$ cat src/rtl/div_ctrl_pkg.sv
// Shared definitions for the iterative divider: operand width, iteration
// counter width, RV32M divide op encodings, sequencer states and op-decode
// helpers.
package div_ctrl_pkg;

  localparam int unsigned CPU_WIDTH     = 32;
  localparam int unsigned DIV_CNT_WIDTH = 6;

  typedef enum logic [1:0] {
    DIV_OP_DIV  = 2'b00,
    DIV_OP_DIVU = 2'b01,
    DIV_OP_REM  = 2'b10,
    DIV_OP_REMU = 2'b11
  } div_op_e;

  typedef enum logic [1:0] {
    ST_IDLE = 2'b00,
    ST_CALC = 2'b01,
    ST_DONE = 2'b10
  } div_state_e;

  // op[0] clear selects the signed variants (DIV, REM)
  function automatic logic op_is_signed(input logic [1:0] op);
    return ~op[0];
  endfunction

  // op[1] set selects the remainder variants (REM, REMU)
  function automatic logic op_is_rem(input logic [1:0] op);
    return op[1];
  endfunction

endpackage

$ cat src/rtl/div_ctrl_step.sv
// One combinational radix-2 restoring division iteration.
//   rem_i / rem_o : partial remainder, WIDTH+1 bits
//   quo_i / quo_o : shifting dividend / quotient register, WIDTH bits
//   divisor_i     : divisor magnitude, WIDTH bits
module div_step #(
  parameter int unsigned WIDTH = 32
) (
  input  logic [WIDTH:0]   rem_i,
  input  logic [WIDTH-1:0] quo_i,
  input  logic [WIDTH-1:0] divisor_i,
  output logic [WIDTH:0]   rem_o,
  output logic [WIDTH-1:0] quo_o
);

  logic [WIDTH+1:0] shifted;
  logic [WIDTH+1:0] diff;
  logic             borrow;

  always_comb begin
    shifted = {rem_i, quo_i[WIDTH-1]};
    // One guard bit above the trial width: the MSB of diff is the borrow.
    diff    = shifted - {2'b00, divisor_i};
    borrow  = diff[WIDTH+1];
    rem_o   = borrow ? shifted[WIDTH:0] : diff[WIDTH:0];
    quo_o   = {quo_i[WIDTH-2:0], ~borrow};
  end

endmodule

$ cat src/rtl/div_ctrl.sv
// Iterative radix-2 restoring divider with sequencer for RV32M
// DIV/DIVU/REM/REMU, including sign fix-up and the divide-by-zero and
// signed-overflow special cases.
//   clk, rst_n        : clock, asynchronous active-low reset
//   div_start_i       : request, sampled only in IDLE
//   div_op_i          : 00 DIV, 01 DIVU, 10 REM, 11 REMU
//   dividend_i        : rs1 value, divisor_i : rs2 value
//   flush_i           : aborts any operation, no ready pulse
//   div_res_ready_o   : one-cycle result-valid pulse
//   div_result_o      : registered result, held until the next result
//   div_busy_o        : high in CALC and DONE
module div_ctrl
  import div_ctrl_pkg::*;
#(
  parameter int unsigned WIDTH = CPU_WIDTH,
  parameter int unsigned CNT_W = DIV_CNT_WIDTH
) (
  input  logic             clk,
  input  logic             rst_n,
  input  logic             div_start_i,
  input  logic [1:0]       div_op_i,
  input  logic [WIDTH-1:0] dividend_i,
  input  logic [WIDTH-1:0] divisor_i,
  input  logic             flush_i,
  output logic             div_res_ready_o,
  output logic [WIDTH-1:0] div_result_o,
  output logic             div_busy_o
);

  div_state_e       state_q;
  logic             op_rem_q;
  logic             neg_quo_q;
  logic             neg_rem_q;
  logic [WIDTH-1:0] dvsr_q;
  logic [WIDTH:0]   rem_q;
  logic [WIDTH-1:0] quo_q;
  logic [CNT_W-1:0] cnt_q;
  logic [WIDTH-1:0] result_q;
  logic             ready_q;
  logic             busy_q;

  logic             a_neg, b_neg, is_ovf;
  logic [WIDTH-1:0] a_mag, b_mag;
  logic [WIDTH:0]   rem_d;
  logic [WIDTH-1:0] quo_d;
  logic [WIDTH-1:0] final_d;

  always_comb begin
    a_neg   = op_is_signed(div_op_i) & dividend_i[WIDTH-1];
    b_neg   = op_is_signed(div_op_i) & divisor_i[WIDTH-1];
    a_mag   = a_neg ? (~dividend_i + 1'b1) : dividend_i;
    b_mag   = b_neg ? (~divisor_i + 1'b1) : divisor_i;
    is_ovf  = op_is_signed(div_op_i)
              && (dividend_i == {1'b1, {(WIDTH-1){1'b0}}})
              && (divisor_i == '1);
    // Value loaded into the result register on the final iteration.
    final_d = '0;
    if (op_rem_q) final_d = neg_rem_q ? (~rem_d[WIDTH-1:0] + 1'b1) : rem_d[WIDTH-1:0];
    else          final_d = neg_quo_q ? (~quo_d + 1'b1) : quo_d;
  end

  div_step #(.WIDTH(WIDTH)) u_step (
    .rem_i     (rem_q),
    .quo_i     (quo_q),
    .divisor_i (dvsr_q),
    .rem_o     (rem_d),
    .quo_o     (quo_d)
  );

  always_ff @(posedge clk or negedge rst_n) begin
    if (!rst_n) begin
      state_q   <= ST_IDLE;
      op_rem_q  <= 1'b0;
      neg_quo_q <= 1'b0;
      neg_rem_q <= 1'b0;
      dvsr_q    <= '0;
      rem_q     <= '0;
      quo_q     <= '0;
      cnt_q     <= '0;
      result_q  <= '0;
      ready_q   <= 1'b0;
      busy_q    <= 1'b0;
    end else begin
      ready_q <= 1'b0;
      if (flush_i) begin
        state_q <= ST_IDLE;
        busy_q  <= 1'b0;
      end else begin
        case (state_q)
          ST_IDLE: begin
            if (div_start_i) begin
              op_rem_q  <= op_is_rem(div_op_i);
              neg_quo_q <= a_neg ^ b_neg;
              neg_rem_q <= a_neg;
              dvsr_q    <= b_mag;
              rem_q     <= '0;
              quo_q     <= a_mag;
              cnt_q     <= '0;
              busy_q    <= 1'b1;
              // Special cases bypass iteration and present their result directly.
              if (divisor_i == '0) begin
                result_q <= op_is_rem(div_op_i) ? dividend_i : '1;
                ready_q  <= 1'b1;
                state_q  <= ST_DONE;
              end else if (is_ovf) begin
                result_q <= op_is_rem(div_op_i) ? '0 : dividend_i;
                ready_q  <= 1'b1;
                state_q  <= ST_DONE;
              end else begin
                state_q  <= ST_CALC;
              end
            end
          end
          ST_CALC: begin
            rem_q <= rem_d;
            quo_q <= quo_d;
            cnt_q <= cnt_q + CNT_W'(1);
            if (cnt_q == CNT_W'(WIDTH-1)) begin
              result_q <= final_d;
              ready_q  <= 1'b1;
              state_q  <= ST_DONE;
            end
          end
          ST_DONE: begin
            state_q <= ST_IDLE;
            busy_q  <= 1'b0;
          end
          default: begin
            state_q <= ST_IDLE;
            busy_q  <= 1'b0;
          end
        endcase
      end
    end
  end

  assign div_res_ready_o = ready_q;
  assign div_result_o    = result_q;
  assign div_busy_o      = busy_q;

endmodule

$ cat config.mk
export PLATFORM = asap7
export DESIGN_NAME = div_ctrl
export DESIGN_NICKNAME = d
export VERILOG_FILES = /design/src/rtl/div_ctrl_pkg.sv /design/src/rtl/div_ctrl_step.sv /design/src/rtl/div_ctrl.sv
export SDC_FILE = /design/constraint.sdc
export NUM_CORES = 1
export LEC_CHECK = 0
export BUFFER_PORTS_ARGS = -buffer_cell BUFx2_ASAP7_75t_R
export CAP_MARGIN = 40
export CORE_ASPECT_RATIO = 1.25
export CORE_UTILIZATION = 45
export CORNER = BC
export DETAILED_ROUTE_END_ITERATION = 10
export HOLD_SLACK_MARGIN = 15.0
export PLACE_DENSITY_LB_ADDON = 0.2
export SLEW_MARGIN = 30
export SYNTH_ARGS = -nofsm -noshare
export SYNTH_HDL_FRONTEND = slang
export SYNTH_HIERARCHICAL = 1
export SYNTH_MINIMUM_KEEP_SIZE = 0
export SYNTH_SLANG_ARGS = --single-unit
export TNS_END_PERCENT = 100
$ cat constraint.sdc
# times in ps, capacitances in fF
create_clock -name clk -period 640 [get_ports clk]
set_input_delay 32 -clock clk [delete_from_list [all_inputs] [get_ports clk]]
set_output_delay 32 -clock clk [all_outputs]
set_load 2 [all_outputs]
Word level (Yosys, flattened, before mapping):

Cells that the tools add are included.

* add/sub/neg operators: 6
* equal/unequal tests: 10
* mux-type cells: 34
* bitwise gates (word level): 10
* reductions and logical operators: 10

Operator list (count)
* 2-to-1 mux 32 bit: 12
* adder 32 x 1 -> 32 bit (second input constant): 4
* inverter 32 bit: 4
* case mux 32 bit (2 select lines): 2
* 2-to-1 mux 33 bit: 2
* case mux 33 bit (2 select lines): 1
* == test 32 bit (second input constant): 2
* subtractor 34 x 32 -> 34 bit: 1
* zero test 32 bit: 1
* case mux 6 bit (2 select lines): 1
* 2-to-1 mux 2 bit: 5
* inequality test 3 bit (second input constant): 3
* 2-to-1 mux 1 bit: 7
* adder 6 x 1 -> 6 bit (second input constant): 1
* == test 6 x 5 -> 1 bit (second input constant): 1
* 2-to-1 mux 6 bit: 1
* inequality test 2 bit (second input constant): 3
* AND reduction 3 bit: 2
* AND reduction 5 bit: 1
* case mux 1 bit (2 select lines): 2
* case mux 2 bit (2 select lines): 1
* AND reduction 2 bit: 2
* inverter 1 bit: 3
* bitwise AND 1 bit: 2
* 5 further kinds: 6

* register bits after elaboration: 142

Longest topological paths before layout:

Gate-level depths: netlist of the first run.

* word-level depth: 8
* mapped depth: 23

Modules after synthesis:

Netlist of the first run, hierarchy kept.

Modules (own cells, without submodules)
* div_ctrl: times used 1, cells each 1203, area an instance 156.356 um^2, sequential area each 53.829 um^2
* div_step: times used 1, cells each 440, area an instance 46.219 um^2, sequential area each 0.000 um^2

Least setup slack after synthesis of the first run:

OpenSTA, ideal clock, no wires.

* path kind: reg-to-reg
* from: register quo_q[31]
* to: register result_q[22], in the netlist div_result_o[22]
* arrival time: 498.8 ps
* data required time: 634.4 ps
* setup slack: 135.5 ps
* cell stages (with the launch flop): 24
* buffers on the path: 2
* clock period less this slack: 504.5 ps
* cells stage by stage: DFFASRHQNx1 > INVx1 > INVx1 > AND2x2 > FAx1 > MAJx2 > OAI21x1 > OA211x2 > OA21x2 > OAI21x1 > AO211x2 > XNOR2x2 > INVx3 > BUFx6f > AND2x2 > AO21x1 > OR5x1 > BUFx6f > OR3x2 > OR4x1 > AND3x1 > OR3x1 > OA211x2 > OR3x2

* word-level cells in the longest chain between the ends: 8
* elaborated cells on any way between the ends: 12
* classes of those cells: 3 x add/sub; 6 x mux; 3 x bitwise

Ends and longest elaborated chain
* from (decl): line div_ctrl.sv:36 `logic [WIDTH-1:0] quo_q;`
* from (signal assigned): line div_ctrl.sv:97 `quo_q <= a_mag;`
* from (signal assigned): line div_ctrl.sv:116 `quo_q <= quo_d;`
* subtractor 34 x 32 -> 34 bit: line div_ctrl_step.sv:22 `diff = shifted - {2'b00, divisor_i};`
* 2-to-1 mux 33 bit: line div_ctrl_step.sv:24 `rem_o = borrow ? shifted[WIDTH:0] : diff[WIDTH:0];`
* net rem_d[1]: line div_ctrl.sv:44 `logic [WIDTH:0] rem_d;`
* inverter 32 bit: line div_ctrl.sv:58 `if (op_rem_q) final_d = neg_rem_q ? (~rem_d[WIDTH-1:0] + 1'b1) : rem_d[WIDTH-1:0];`
* adder 32 x 1 -> 32 bit: line div_ctrl.sv:58
* 2-to-1 mux 32 bit (2 in series): line div_ctrl.sv:58
* 2-to-1 mux 32 bit: line div_ctrl.sv:118 `if (cnt_q == CNT_W'(WIDTH-1)) begin`
* case mux 32 bit (2 select lines): line div_ctrl.sv:89 `case (state_q)`
* to (signal assigned): line div_ctrl.sv:102 `result_q <= op_is_rem(div_op_i) ? dividend_i : '1;`
* to (signal assigned): line div_ctrl.sv:106 `result_q <= op_is_rem(div_op_i) ? '0 : dividend_i;`
* to (signal assigned): line div_ctrl.sv:119 `result_q <= final_d;`
* to (decl): line div_ctrl.sv:38 `logic [WIDTH-1:0] result_q;`

The timed path passes the listed nets, and every way through them passes these cells. The select of a mux whose other input is x is not followed.
A chain may end at the register's enable or synchronous reset.

Worst setup path after layout of the first run:

* from: register quo_q[31]
* to: register result_q[22], in the netlist div_result_o[22]

* word-level cells in the longest chain between the ends: 8
* elaborated cells on any way between the ends: 12
* classes of those cells: 3 x add/sub; 6 x mux; 3 x bitwise

Ends and longest elaborated chain
* subtractor 34 x 32 -> 34 bit: line div_ctrl_step.sv:22
* inverter 1 bit: line div_ctrl_step.sv:25 `quo_o = {quo_i[WIDTH-2:0], ~borrow};`
* net quo_d[0]: line div_ctrl.sv:45 `logic [WIDTH-1:0] quo_d;`
* inverter 32 bit: line div_ctrl.sv:59 `else final_d = neg_quo_q ? (~quo_d + 1'b1) : quo_d;`
* adder 32 x 1 -> 32 bit: line div_ctrl.sv:59
* 2-to-1 mux 32 bit: line div_ctrl.sv:59
* 2-to-1 mux 32 bit: line div_ctrl.sv:58
* 2-to-1 mux 32 bit: line div_ctrl.sv:118
* case mux 32 bit (2 select lines): line div_ctrl.sv:89

The timed path passes the listed nets, and every way through them passes these cells. The select of a mux whose other input is x is not followed.

==> out/results.txt, run 1 <==
Grt ovf - 0
CP arrival - 631 ps
Fin crit share - 0.904
Startpoint Class - register
GP Congestion - 0.589
Vias in the first global route - 14400
Number of setup buffers added after CTS - 0
Fillers - 2327
Die width - 21.0 um
Complex-gate fraction of the synthesized area - 0.257
Share of layout cells above drive strength 1 - 0.430
Avg Cell Area, Syn - 0.123 um^2
Worst setup EP type - register
Number of synthesized register bits - 142
Clk_skew - 10.3 ps
Worst-path cell chain - INVx1 -> INVx1 -> AND2x2 -> FAx1 -> MAJx2 -> OAI21x1 -> OA211x2 -> OA21x2 -> OAI21x1 -> AO211x2 -> XNOR2x2 -> INVx3 -> AND2x2 -> XNOR2x2 -> OR5x1 -> OR3x2 -> OR4x1 -> AND3x1 -> OR3x1 -> OA211x2 -> OR3x2
Drt wl/cell - 2.43 um
Worst VDD drop - 3.68 mV
Power per cell area - 10900 nW/um^2
Initial DRC Count - 360
Final Instance Area - 230 um^2
RR Startpoint - quo_q[31]
Total Power - 0.00251 W
Leak Pwr - 147 nW
Area of the die - 540 um^2
Critical path's largest stage delay - 57 ps
Asr flop ratio synth - 1.00
Htree depth - 4
Rows - 87
Syn-to-layout area delta - 13.5%
Area of the mapped netlist - 203 um^2
Clk slew on worst S/H paths - 11 ps
Detailed Place HPWL - 3.85 mm
Slowest-stage cell, CP - OR5x1
Die H - 25.7 um
Port bufs - 103
Detailed-route via count - 15900
Max Freq - 1.73 GHz
Final Hold Viols - 0
I/O pin cnt - 104
Crit path max fanout - 13
Max Buffers Root-to-Sink - 2
Hold-fix buffer count after cts - 91
Final setup vio count - 0
Worst hold path class - input pin to async pin
Non-filler instance count after layout - 2089
RSZ-0062 raised after global routing - no
Core Footprint - 444 um^2
First-pass GRT wire length - 7.73 mm
1st-pass router iterations - 4
Predominant post-synthesis flop cell - DFFASRHQNx1
Top delay family on crit path - simple AND/OR/NAND/NOR gates
Largest family of logic cells by synthesized area - compound AO/OA/AOI/OAI gates
Crit path kind - register to register
R2r setup slk - 61 ps
Global Route Usage Sum - 0.112
Worst path bufs/invs - 3
Reg-to-Reg End - div_result_o[22]
Post-synthesis cell type count - 44
Clock latency on the worst-skew pair - 66 ps
WL final - 5.08 mm
Final min period - 579 ps
Simple-gate portion of the synthesized area - 0.219
# DRC - 0
Req. time, crit path - 692 ps
Vias per cell - 7.63
Worst R2R Path Depth - 21
Commonest non-fill, non-tap cell in the layout - INVx1
Adder-Cell Fraction of Synth Area - 0.0217
Yosys warns - 33
Post-synth top area cell - DFFASRHQNx1
Placed insts - 1961
Post-Synthesis Cells - 1643
Initial Util - 0.456
CTS tree - built
Post-DP Area - 215 um^2
Setup TNS - 0 ps
Register area - 53.8 um^2
Final net count - 1973
Post-CTS sizing - 0
Register area share after synthesis - 0.266
ANT cells - 0
Antenna-violating nets left - 0
CTS Buf Count - 17
Maxcap violations - 0
Top cells by area, synth - DFFASRHQNx1 (27%), XNOR2x2 (10%), OA21x2 (7.5%)
# clock sinks - 142
Status - complete, no violations
Most frequent cells in the layout - INVx1 (201), BUFx2 (197), AO21x1 (161), OA21x2 (149)
Root Driver - BUFx8
Yosys top cell area share - 0.266
Largest net degree at the start of global routing - 77
Worst-Margin Slew - 160 ps
Worst rel slew slack - 0.501
Multi-input logic area - 131 um^2
Slew Viols, Final - 0
Xor-xnor portion of the synthesized cell area - 0.148
==> flip-flops by register name (all words and copies together) (netlist names) <==
| signal | flops |
|---|---|
| cnt_q | 6 |
| div_busy_o | 1 |
| div_res_ready_o | 1 |
| div_result_o | 32 |
| dvsr_q | 32 |
| neg_quo_q | 1 |
| neg_rem_q | 1 |
| op_rem_q | 1 |
| quo_q | 32 |
| rem_q | 33 |
| state_q | 2 |
==> worst min-delay path, cell delays in order <==
cell    delay (ps)
BUFx2           10
BUFx2           11
BUFx2           11
BUFx3           15
BUFx6f          17
==> metal layers <==
metal,GRT usage,routed length [um],up-vias
M1,-,-,5971
M2,0.248,1850,9036
M3,0.246,2710,840
M4,0.0220,389,99
M5,0.0257,127,0
M6,0,0,0
M7,0,0,-
==> cell usage after synthesis, drive strengths merged (22+ instances only) <==
library cell  instances
AND3                 71
OR2                  32
XOR2                 54
XNOR2               133
MAJ                  32
OR4                  51
NAND2                91
AND2                 92
OAI21                27
OR3                  83
OA211                62
OA21                149
DFFASRHQN           142
NOR2                 22
AO21                162
INV                 204
BUF                 116
==> layout make-up <==
type	count	area share
well taps	174	0.0221
flip-flops and latches	142	0.234
repair buffers	215	0.0767
multi-input cells	1180	0.569
clock buffers	23	0.0282
tie cells	142	0.0270
inverters	204	0.0391
clock inverters	9	0.00368
==> worst max path at each step <==
| stage | to | cells past startpoint | startpoint | slack [ps] |
|---|---|---|---|---|
| floorplan | div_result_o[22] | 23 | quo_q[31] | 136 |
| global placement | div_result_o[22] | 21 | quo_q[31] | 75 |
| detailed placement | div_result_o[22] | 21 | quo_q[31] | 72 |
| CTS | div_result_o[22] | 21 | quo_q[31] | 66 |
| global route | div_result_o[22] | 21 | quo_q[31] | 46 |
| finish | div_result_o[22] | 21 | quo_q[31] | 61 |
==> where the power goes <==
part	switching, W	internal (W)	leakage [nW]
registers	0.0000662	0.000490	16.1
clock network	0.000169	0.000300	7.13
logic	0.000742	0.000740	123
==> metrics by stage <==
step	util	setup WS, ps	hold WS (ps)
CTS	0.516	65.9	15.4
detailed placement	0.485	71.6	38.6
finish	0.518	61.3	14.8
global placement	0.480	74.9	38.8
global route	0.518	45.7	16.1
floorplan	-	136	15.1
==> cells by family after synthesis <==
group                      after synthesis
and+or+nand+nor                        482
AOI/OAI and AO/OA                      478
buffers and inverters                  320
xor gates and xnor gates               187
DFF                                    142
adders and majority gates               33
other                                    1
No activity file was read; power rests on OpenSTA's default activity.
==> run 2: changes to the inputs <==
Settings changed: CTS_BUF_LIST from default to BUFx8_ASAP7_75t_R.
==> run 2 against run 1 <==
  * First-iteration DRC count down 4.2%
  * Routed wire length down 1.4%
  * Hold slack better by 1.2 ps
  * Clock skew down 5.2 ps
  * Combinational power about the same
  * Critical path type unchanged
  * Largest cell class unchanged
==> out/results.txt, run 2 (synthesis gave the netlist of run 1 again) <==
Status - complete, no violations
Max Freq - 1.74 GHz (+0.54%)
P_sw - 0.000948 W (-3.0%)
CTS Buf Count - 17 (unchanged)
RSZ-0062 raised after global routing - no
Sequential power share - 0.240 (+0.018)
Logic pwr share - 0.638 (+0.047)
R2r setup slk - 64 ps (+3 ps)
# clock sinks - 142 (unchanged)
Fin Hold WS - 15.9 ps (+1.18 ps)
Max Buffers Root-to-Sink - 2 (unchanged)
Worst-Margin Slew - 168 ps (+8.00 ps)
Largest register by flop count - rem_q
Power per cell area - 10400 nW/um^2 (-4.8%)
Sw Ratio - 0.411 (+0.0210)
Placed insts - 1961 (unchanged)
Final net count - 1912 (-3.1%)
Number of setup buffers added after CTS - 0 (unchanged)
Antenna-violating nets left - 0 (unchanged)
Final min period - 576 ps (-3.10 ps)
Max reg flops - 33 (unchanged)
Drt wl/cell - 2.47 um (+1.6%)
Grt ovf - 0 (unchanged)
WL final - 5.01 mm (-1.4%)
First-pass GRT wire length - 7.63 mm (-1.3%)
GP Congestion - 0.589 (unchanged)
Reg-to-Reg End - div_result_o[22]
Maxcap violations - 0 (unchanged)
Die width - 21.0 um (unchanged)
Clk slew on worst S/H paths - 13 ps (+3 ps)
Port bufs - 103 (unchanged)
Initial Util - 0.456 (unchanged)
CP arrival - 620 ps (-11 ps)
Internal Power - 0.00136 W (-11%)
Commonest non-fill, non-tap cell in the layout - INVx1
Syn-to-layout area delta - 9.82%
Crit path kind - register to register
Slew Viols, Final - 0 (unchanged)
Worst path bufs/invs - 3 (unchanged)
1st-pass router iterations - 4 (unchanged)
Slowest-stage cell, CP - OR5x1
I/O pin cnt - 104 (unchanged)
Core Footprint - 444 um^2 (unchanged)
Worst R2R Path Depth - 21 (unchanged)
Setup TNS - 0 ps (unchanged)
Largest net degree at the start of global routing - 77 (unchanged)
Leak Pwr - 140 nW (-4.3%)
Top delay family on crit path - simple AND/OR/NAND/NOR gates
Detailed Place HPWL - 3.85 mm (unchanged)
Fin crit share - 0.899 (-0.00485)
Worst hold path class - input pin to async pin
Rows - 87 (unchanged)
Worst-path cell chain - INVx1 -> INVx1 -> AND2x2 -> FAx1 -> MAJx2 -> OAI21x1 -> OA211x2 -> OA21x2 -> OAI21x1 -> AO211x2 -> XNOR2x2 -> INVx3 -> AND2x2 -> XNOR2x2 -> OR5x1 -> OR3x2 -> OR4x1 -> AND3x1 -> OR3x1 -> OA211x2 -> OR3x2
Clk_skew - 5.05 ps (-5.21 ps)
Worst rel slew slack - 0.476 (-0.0250)
Non-filler instance count after layout - 2028 (-2.9%)
Startpoint Class - register
CTS tree - built
# DRC - 0 (unchanged)
Worst VDD drop - 2.54 mV (-31%)
Vias in the first global route - 14100 (-2.2%)
Req. time, crit path - 684 ps (-8 ps)
Critical path's largest stage delay - 58 ps (about the same)
Clock latency on the worst-skew pair - 52 ps (-14 ps)
Die H - 25.7 um (unchanged)
Final Hold Viols - 0 (unchanged)
Final setup margin - 64.4 ps (+3.10 ps)
Clock share of power - 0.122 (-0.065)
Final setup vio count - 0 (unchanged)
Fillers - 2345 (+0.77%)
Area of the die - 540 um^2 (unchanged)
Detailed-route via count - 15600 (-1.9%)
WP depth - 21 (unchanged)
Total Power - 0.00231 W (-7.9%)
Most frequent cells in the layout - INVx1 (202), AO21x1 (161), OA21x2 (149), DFFASRHQNx1 (142), TIEHIx1 (142)
Htree depth - 4 (unchanged)
Pre-CTS setup slack - 71.6 ps (unchanged)
Global Route Usage Sum - 0.111 (-0.00116)
Crit path max fanout - 13 (unchanged)
Vias per cell - 7.72 (+1.1%)
Initial DRC Count - 345 (-4.2%)
Share of layout cells above drive strength 1 - 0.410 (-0.0193)
RR Startpoint - quo_q[31]
Root Driver - BUFx8
ANT cells - 0 (unchanged)
Worst setup EP type - register
## run 2: cell types whose count changed in the layout (fill, tap and decap cells not counted)
| cell | delta |
|---|---|
| INVx2 | +4 |
| BUFx16f | -16 |
| INVx1 | +1 |
| BUFx8 | +16 |
| BUFx2 | -62 |
| BUFx12 | -4 |
## run 2: power groups by stage
stage                     logic, W  clock network (W)  registers (W)
final                      0.00147           0.000282       0.000555
after floorplan            0.00131                  0       0.000545
after global placement     0.00143                  0       0.000569
after detailed placement   0.00145                  0       0.000569
after CTS                  0.00146           0.000284       0.000562
after global routing       0.00153           0.000294       0.000561
## run 2: layer usage
layer,GRT usage,up-vias,routed length [um]
M2,0.246,8887,1840
M4,0.0238,99,389
M1,-,5849,-
M3,0.242,812,2650
M5,0.0247,0,124
M7,0,-,0
M6,0,0,0
## run 2: cell type report
cell class	count	area, um^2	share of cell area
tie	142	6.21	0.0279
inverter	204	8.98	0.0404
sequential	142	53.8	0.242
multi-input combinational	1180	131	0.588
clock inverter	14	1.12	0.00505
clock buffer	18	3.15	0.0142
timing repair buffer	154	13.2	0.0593
tap	174	5.07	0.0228
## run 2: worst min-delay path, stage by stage
cell and delay [ps]:
BUFx2 10, BUFx2 11, BUFx3 15, BUFx6f 17
## run 2: per-stage QoR
step | utilization | cell area (um^2)
after CTS | 0.500 | 222
after global placement | 0.480 | 213
after floorplan | - | 209
after detailed placement | 0.485 | 215
final | 0.501 | 222
after global routing | 0.501 | 222
## run 2: how the worst max path moves through the flow
stage,from,end,slack (ps)
after floorplan,quo_q[31],div_result_o[22],136
after global placement,quo_q[31],div_result_o[22],75
after detailed placement,quo_q[31],div_result_o[22],72
after CTS,quo_q[31],div_result_o[22],67
after global routing,quo_q[31],div_result_o[22],49
final,quo_q[31],div_result_o[22],64
## run 2: repair_timing
item	CTS	global route
hold endpoints to repair	59	1
hold buffers	32	1
endpoints found under the setup margin	0	0
gates resized for setup	0	0
==> run 3: changes to the inputs <==
Settings changed: ABC_AREA from default to 1.
==> run 3 against run 2 <==
  * Area after synthesis up 26%
  * Synthesized cell count grew 39%
  * Routed wire length increased by 35%
  * Sequential share of layout area shrank 4.8 points
  * Maximum frequency is 7.4% higher
==> out/results.txt, run 3 <==
Status - complete, no violations
Max Buffers Root-to-Sink - 2 (unchanged)
Worst hold path class - input pin to register
Detailed Place HPWL - 5.59 mm (+45%)
Die width - 23.3 um (+11%)
Power per cell area - 10200 nW/um^2 (-1.5%)
Sw Ratio - 0.523 (+0.112)
Internal Power - 0.00136 W (-0.25%)
Final net count - 2577 (+35%)
Predominant post-synthesis flop cell - DFFASRHQNx1
First-pass GRT wire length - 10.1 mm (+32%)
M3 wire len - 3.96 mm (+49%)
Vias per cell - 7.27 (-5.8%)
Reg-to-Reg End - div_result_o[19]
M2 wire length - 2.17 mm (+18%)
Worst VDD drop - 2.36 mV (-7.2%)
Initial DRC Count - 325 (-5.8%)
CTS Buf Count - 17 (unchanged)
Largest net degree at the start of global routing - 93 (+21%)
Fin crit share - 0.837 (-0.0620)
Area of the mapped netlist - 256 um^2 (+26%)
Worst setup EP type - register
Worst Hold Depth - 5
Clk slew on worst S/H paths - 14 ps (about the same)
Slowest-stage cell, CP - NOR2x2
Root Driver - BUFx8
Critical path's largest stage delay - 64 ps (+7 ps)
Drt wl/cell - 2.50 um (+1.1%)
Post-CTS sizing - 0 (unchanged)
Clk_skew - 7.68 ps (+2.63 ps)
ANT cells - 0 (unchanged)
Yosys warns - 33 (unchanged)
Maxcap violations - 0 (unchanged)
Largest register by flop count - rem_q
Top cells by area, synth - DFFASRHQNx1 (21%), OAI21x1 (11%), NAND2x1 (9.7%)
P_sw - 0.00149 W (+57%)
Max reg flops - 33 (unchanged)
# clock sinks - 142 (unchanged)
Hold Path Sink - div_result_o[10]
Final setup vio count - 0 (unchanged)
Area of the die - 668 um^2 (+24%)
Commonest cells in the synthesized netlist - INVx1 (371), NAND2x1 (284), NOR2x1 (260)
WL final - 6.78 mm (+35%)
Asr flop ratio synth - 1.00 (unchanged)
Die H - 28.7 um (+11%)
Layout Utilization - 0.494 (-0.00692)
# DRC - 0 (unchanged)
Final min period - 536 ps (-39.7 ps)
Number of synthesized register bits - 142 (unchanged)
Final Hold Viols - 0 (unchanged)
1st-pass router iterations - 4 (unchanged)
Top delay family on crit path - simple AND/OR/NAND/NOR gates
Syn-to-layout area delta - 8.80%
Setup TNS - 0 ps (unchanged)
Max Freq - 1.87 GHz (+7.4%)
Share of layout cells above drive strength 1 - 0.210 (-0.200)
Clock share of power - 0.105 (-0.017)
Fillers - 3073 (+31%)
Crit path kind - register to register
Slew Viols, Final - 0 (unchanged)
Number of setup buffers added after CTS - 0 (unchanged)
Worst R2R Path Depth - 23 (+9.5%)
Rows - 98 (+13%)
Grt ovf - 0 (unchanged)
Yosys top cell area share - 0.211 (-0.0552)
Port bufs - 103 (unchanged)
Detailed-route via count - 19700 (+26%)
Vias in the first global route - 18000 (+28%)
Logic pwr share - 0.705 (+0.067)
Avg Cell Area, Syn - 0.112 um^2 (-9.1%)
Post-Synthesis Cells - 2281 (+39%)
Worst Hold Launch - dividend_i[10]
Most frequent cells in the layout - INVx1 (368), NAND2x1 (284), NOR2x1 (258), OAI21x1 (250), AO21x1 (193)
CP arrival - 574 ps (-46 ps)
R2r setup slk - 104 ps (+40 ps)
CTS tree - built
Worst-Margin Slew - 217 ps (+49.8 ps)
Htree depth - 4 (unchanged)
RR Startpoint - quo_q[31]
Post-synthesis cell type count - 43 (-2.3%)
Worst-path cell chain - INVx1 -> NOR2x1 -> FAx1 -> INVx1 -> NOR2x1 -> OAI21x1 -> OAI21x1 -> AOI21x1 -> OAI21x1 -> NOR3x2 -> NOR2x2 -> INVx2 -> NOR2x1 -> NAND2x1 -> NOR2x1 -> AOI21x1 -> NOR2x1 -> INVx1 -> NAND2x1 -> NAND3x1 -> AOI21x1 -> NOR2x2 -> AOI21x1
Top-count cell post-synth - INVx1
Crit path max fanout - 33 (+20)
Commonest non-fill, non-tap cell in the layout - INVx1
Core Footprint - 563 um^2 (+27%)
Worst rel slew slack - 0.321 (-0.156)
Antenna-violating nets left - 0 (unchanged)
Initial Util - 0.454 (-0.00208)
Startpoint Class - register
Req. time, crit path - 678 ps (-6 ps)
I/O pin cnt - 104 (unchanged)
GP Congestion - 0.606 (+2.9%)
Clock latency on the worst-skew pair - 56 ps (+4 ps)
Post-synth top area cell - DFFASRHQNx1
Worst path bufs/invs - 4 (+1)
M4 WL - 383 um (-1.5%)
Global Route Usage Sum - 0.123 (+0.0121)
RSZ-0062 raised after global routing - no
Leak Pwr - 162 nW (+16%)
Register area share after synthesis - 0.211 (-0.0552)
CP dominant cell by count - NOR2x1
Sequential power share - 0.190 (-0.050)
-- run 3: changes by cell type after synthesis, moves of 45 or more --
cell	delta
AND2x2	-53
AOI21x1	+164
INVx1	+170
NAND2x1	+193
NOR2x1	+238
OA211x2	-61
OA21x2	-88
OAI21x1	+223
OR3x1	-80
OR4x1	-45
XNOR2x2	-104
-- run 3: power groups by stage --
stage	Combinational, W	Sequential [W]	Clock [W]
finish	0.00201	0.000541	0.000297
global placement	0.00196	0.000548	0
CTS	0.00200	0.000542	0.000301
floorplan	0.00175	0.000520	0
global route	0.00209	0.000546	0.000312
detailed placement	0.00198	0.000548	0
-- run 3: metal layers --
| metal | GRT usage | part of all wire | vias to the layer above |
|---|---|---|---|
| M2 | 0.234 | 0.32 | 11100 |
| M1 | - | - | 7549 |
| M4 | 0.0207 | 0.057 | 154 |
| M6 | 0 | 0 | 0 |
| M7 | 0 | 0 | - |
| M5 | 0.0359 | 0.039 | 2 |
| M3 | 0.298 | 0.58 | 899 |
-- run 3: through the flow --
step	cells	power, W	cell area (um^2)	hold slack, ps	setup slack (ps)
2_1_floorplan	2422	0.00227	262	15.1	190
3_3_place_gp	2597	0.00251	264	37.7	111
3_5_place_dp	2609	0.00253	267	38.0	112
4_1_cts	2715	0.00284	278	15.2	113
6_report	2715	0.00284	278	19.0	104
5_1_grt	2715	0.00294	278	16.8	84.2
-- run 3: worst max-delay path by stage --
stage / startpoint / end / slack [ps] / cells past startpoint
floorplan: quo_q[31] / div_result_o[10] / 190 / 24
global placement: dvsr_q[0] / div_result_o[10] / 111 / 23
detailed placement: dvsr_q[0] / div_result_o[19] / 112 / 23
CTS: dvsr_q[0] / div_result_o[19] / 113 / 23
global route: dvsr_q[0] / div_result_o[19] / 84 / 24
finish: quo_q[31] / div_result_o[19] / 104 / 23
-- run 3: layout make-up --
class	count	area, um^2	area share
Inverter	379	16.8	0.0602
Clock buffer	17	2.97	0.0107
Clock inverter	15	2.57	0.00922
Timing Repair Buffer	198	16.7	0.0602
Multi-Input combinational cell	1626	173	0.623
Tie cell	142	6.21	0.0223
Tap cell	196	5.72	0.0205
Sequential cell	142	53.8	0.193
-- run 3: repair_timing --
item	CTS	global route
hold buffers	74	0
setup endpoints to repair	0	0
endpoints found under the hold margin	118	0
-- run 3: logic make-up (layout without fill, tap and decap cells) --
kind of cell	Yosys count	in the layout	share of synthesized area
AO/OA/AOI/OAI	718	718	0.305
XOR/XNOR	119	119	0.0749
adder cells (fa/ha/maj)	2	2	0.00131
buffers and inverters	512	609	0.112
flip-flops	142	142	0.211
other	1	142	0.000171
AND/OR/NAND/NOR	787	787	0.296
-- run 3: worst reg2reg max path, stage by stage, from the launching register on --
cell and delay [ps]:
DFFASRHQNx1 39, INVx1 23, NOR2x1 23, FAx1 39, INVx1 21, NOR2x1 12
OAI21x1 8, OAI21x1 16, AOI21x1 14, OAI21x1 29, NOR3x2 18, NOR2x2 64
INVx2 33, NOR2x1 29, NAND2x1 21, NOR2x1 18, AOI21x1 19, NOR2x1 19
INVx1 17, NAND2x1 14, NAND3x1 10, AOI21x1 15, NOR2x2 11, AOI21x1 12
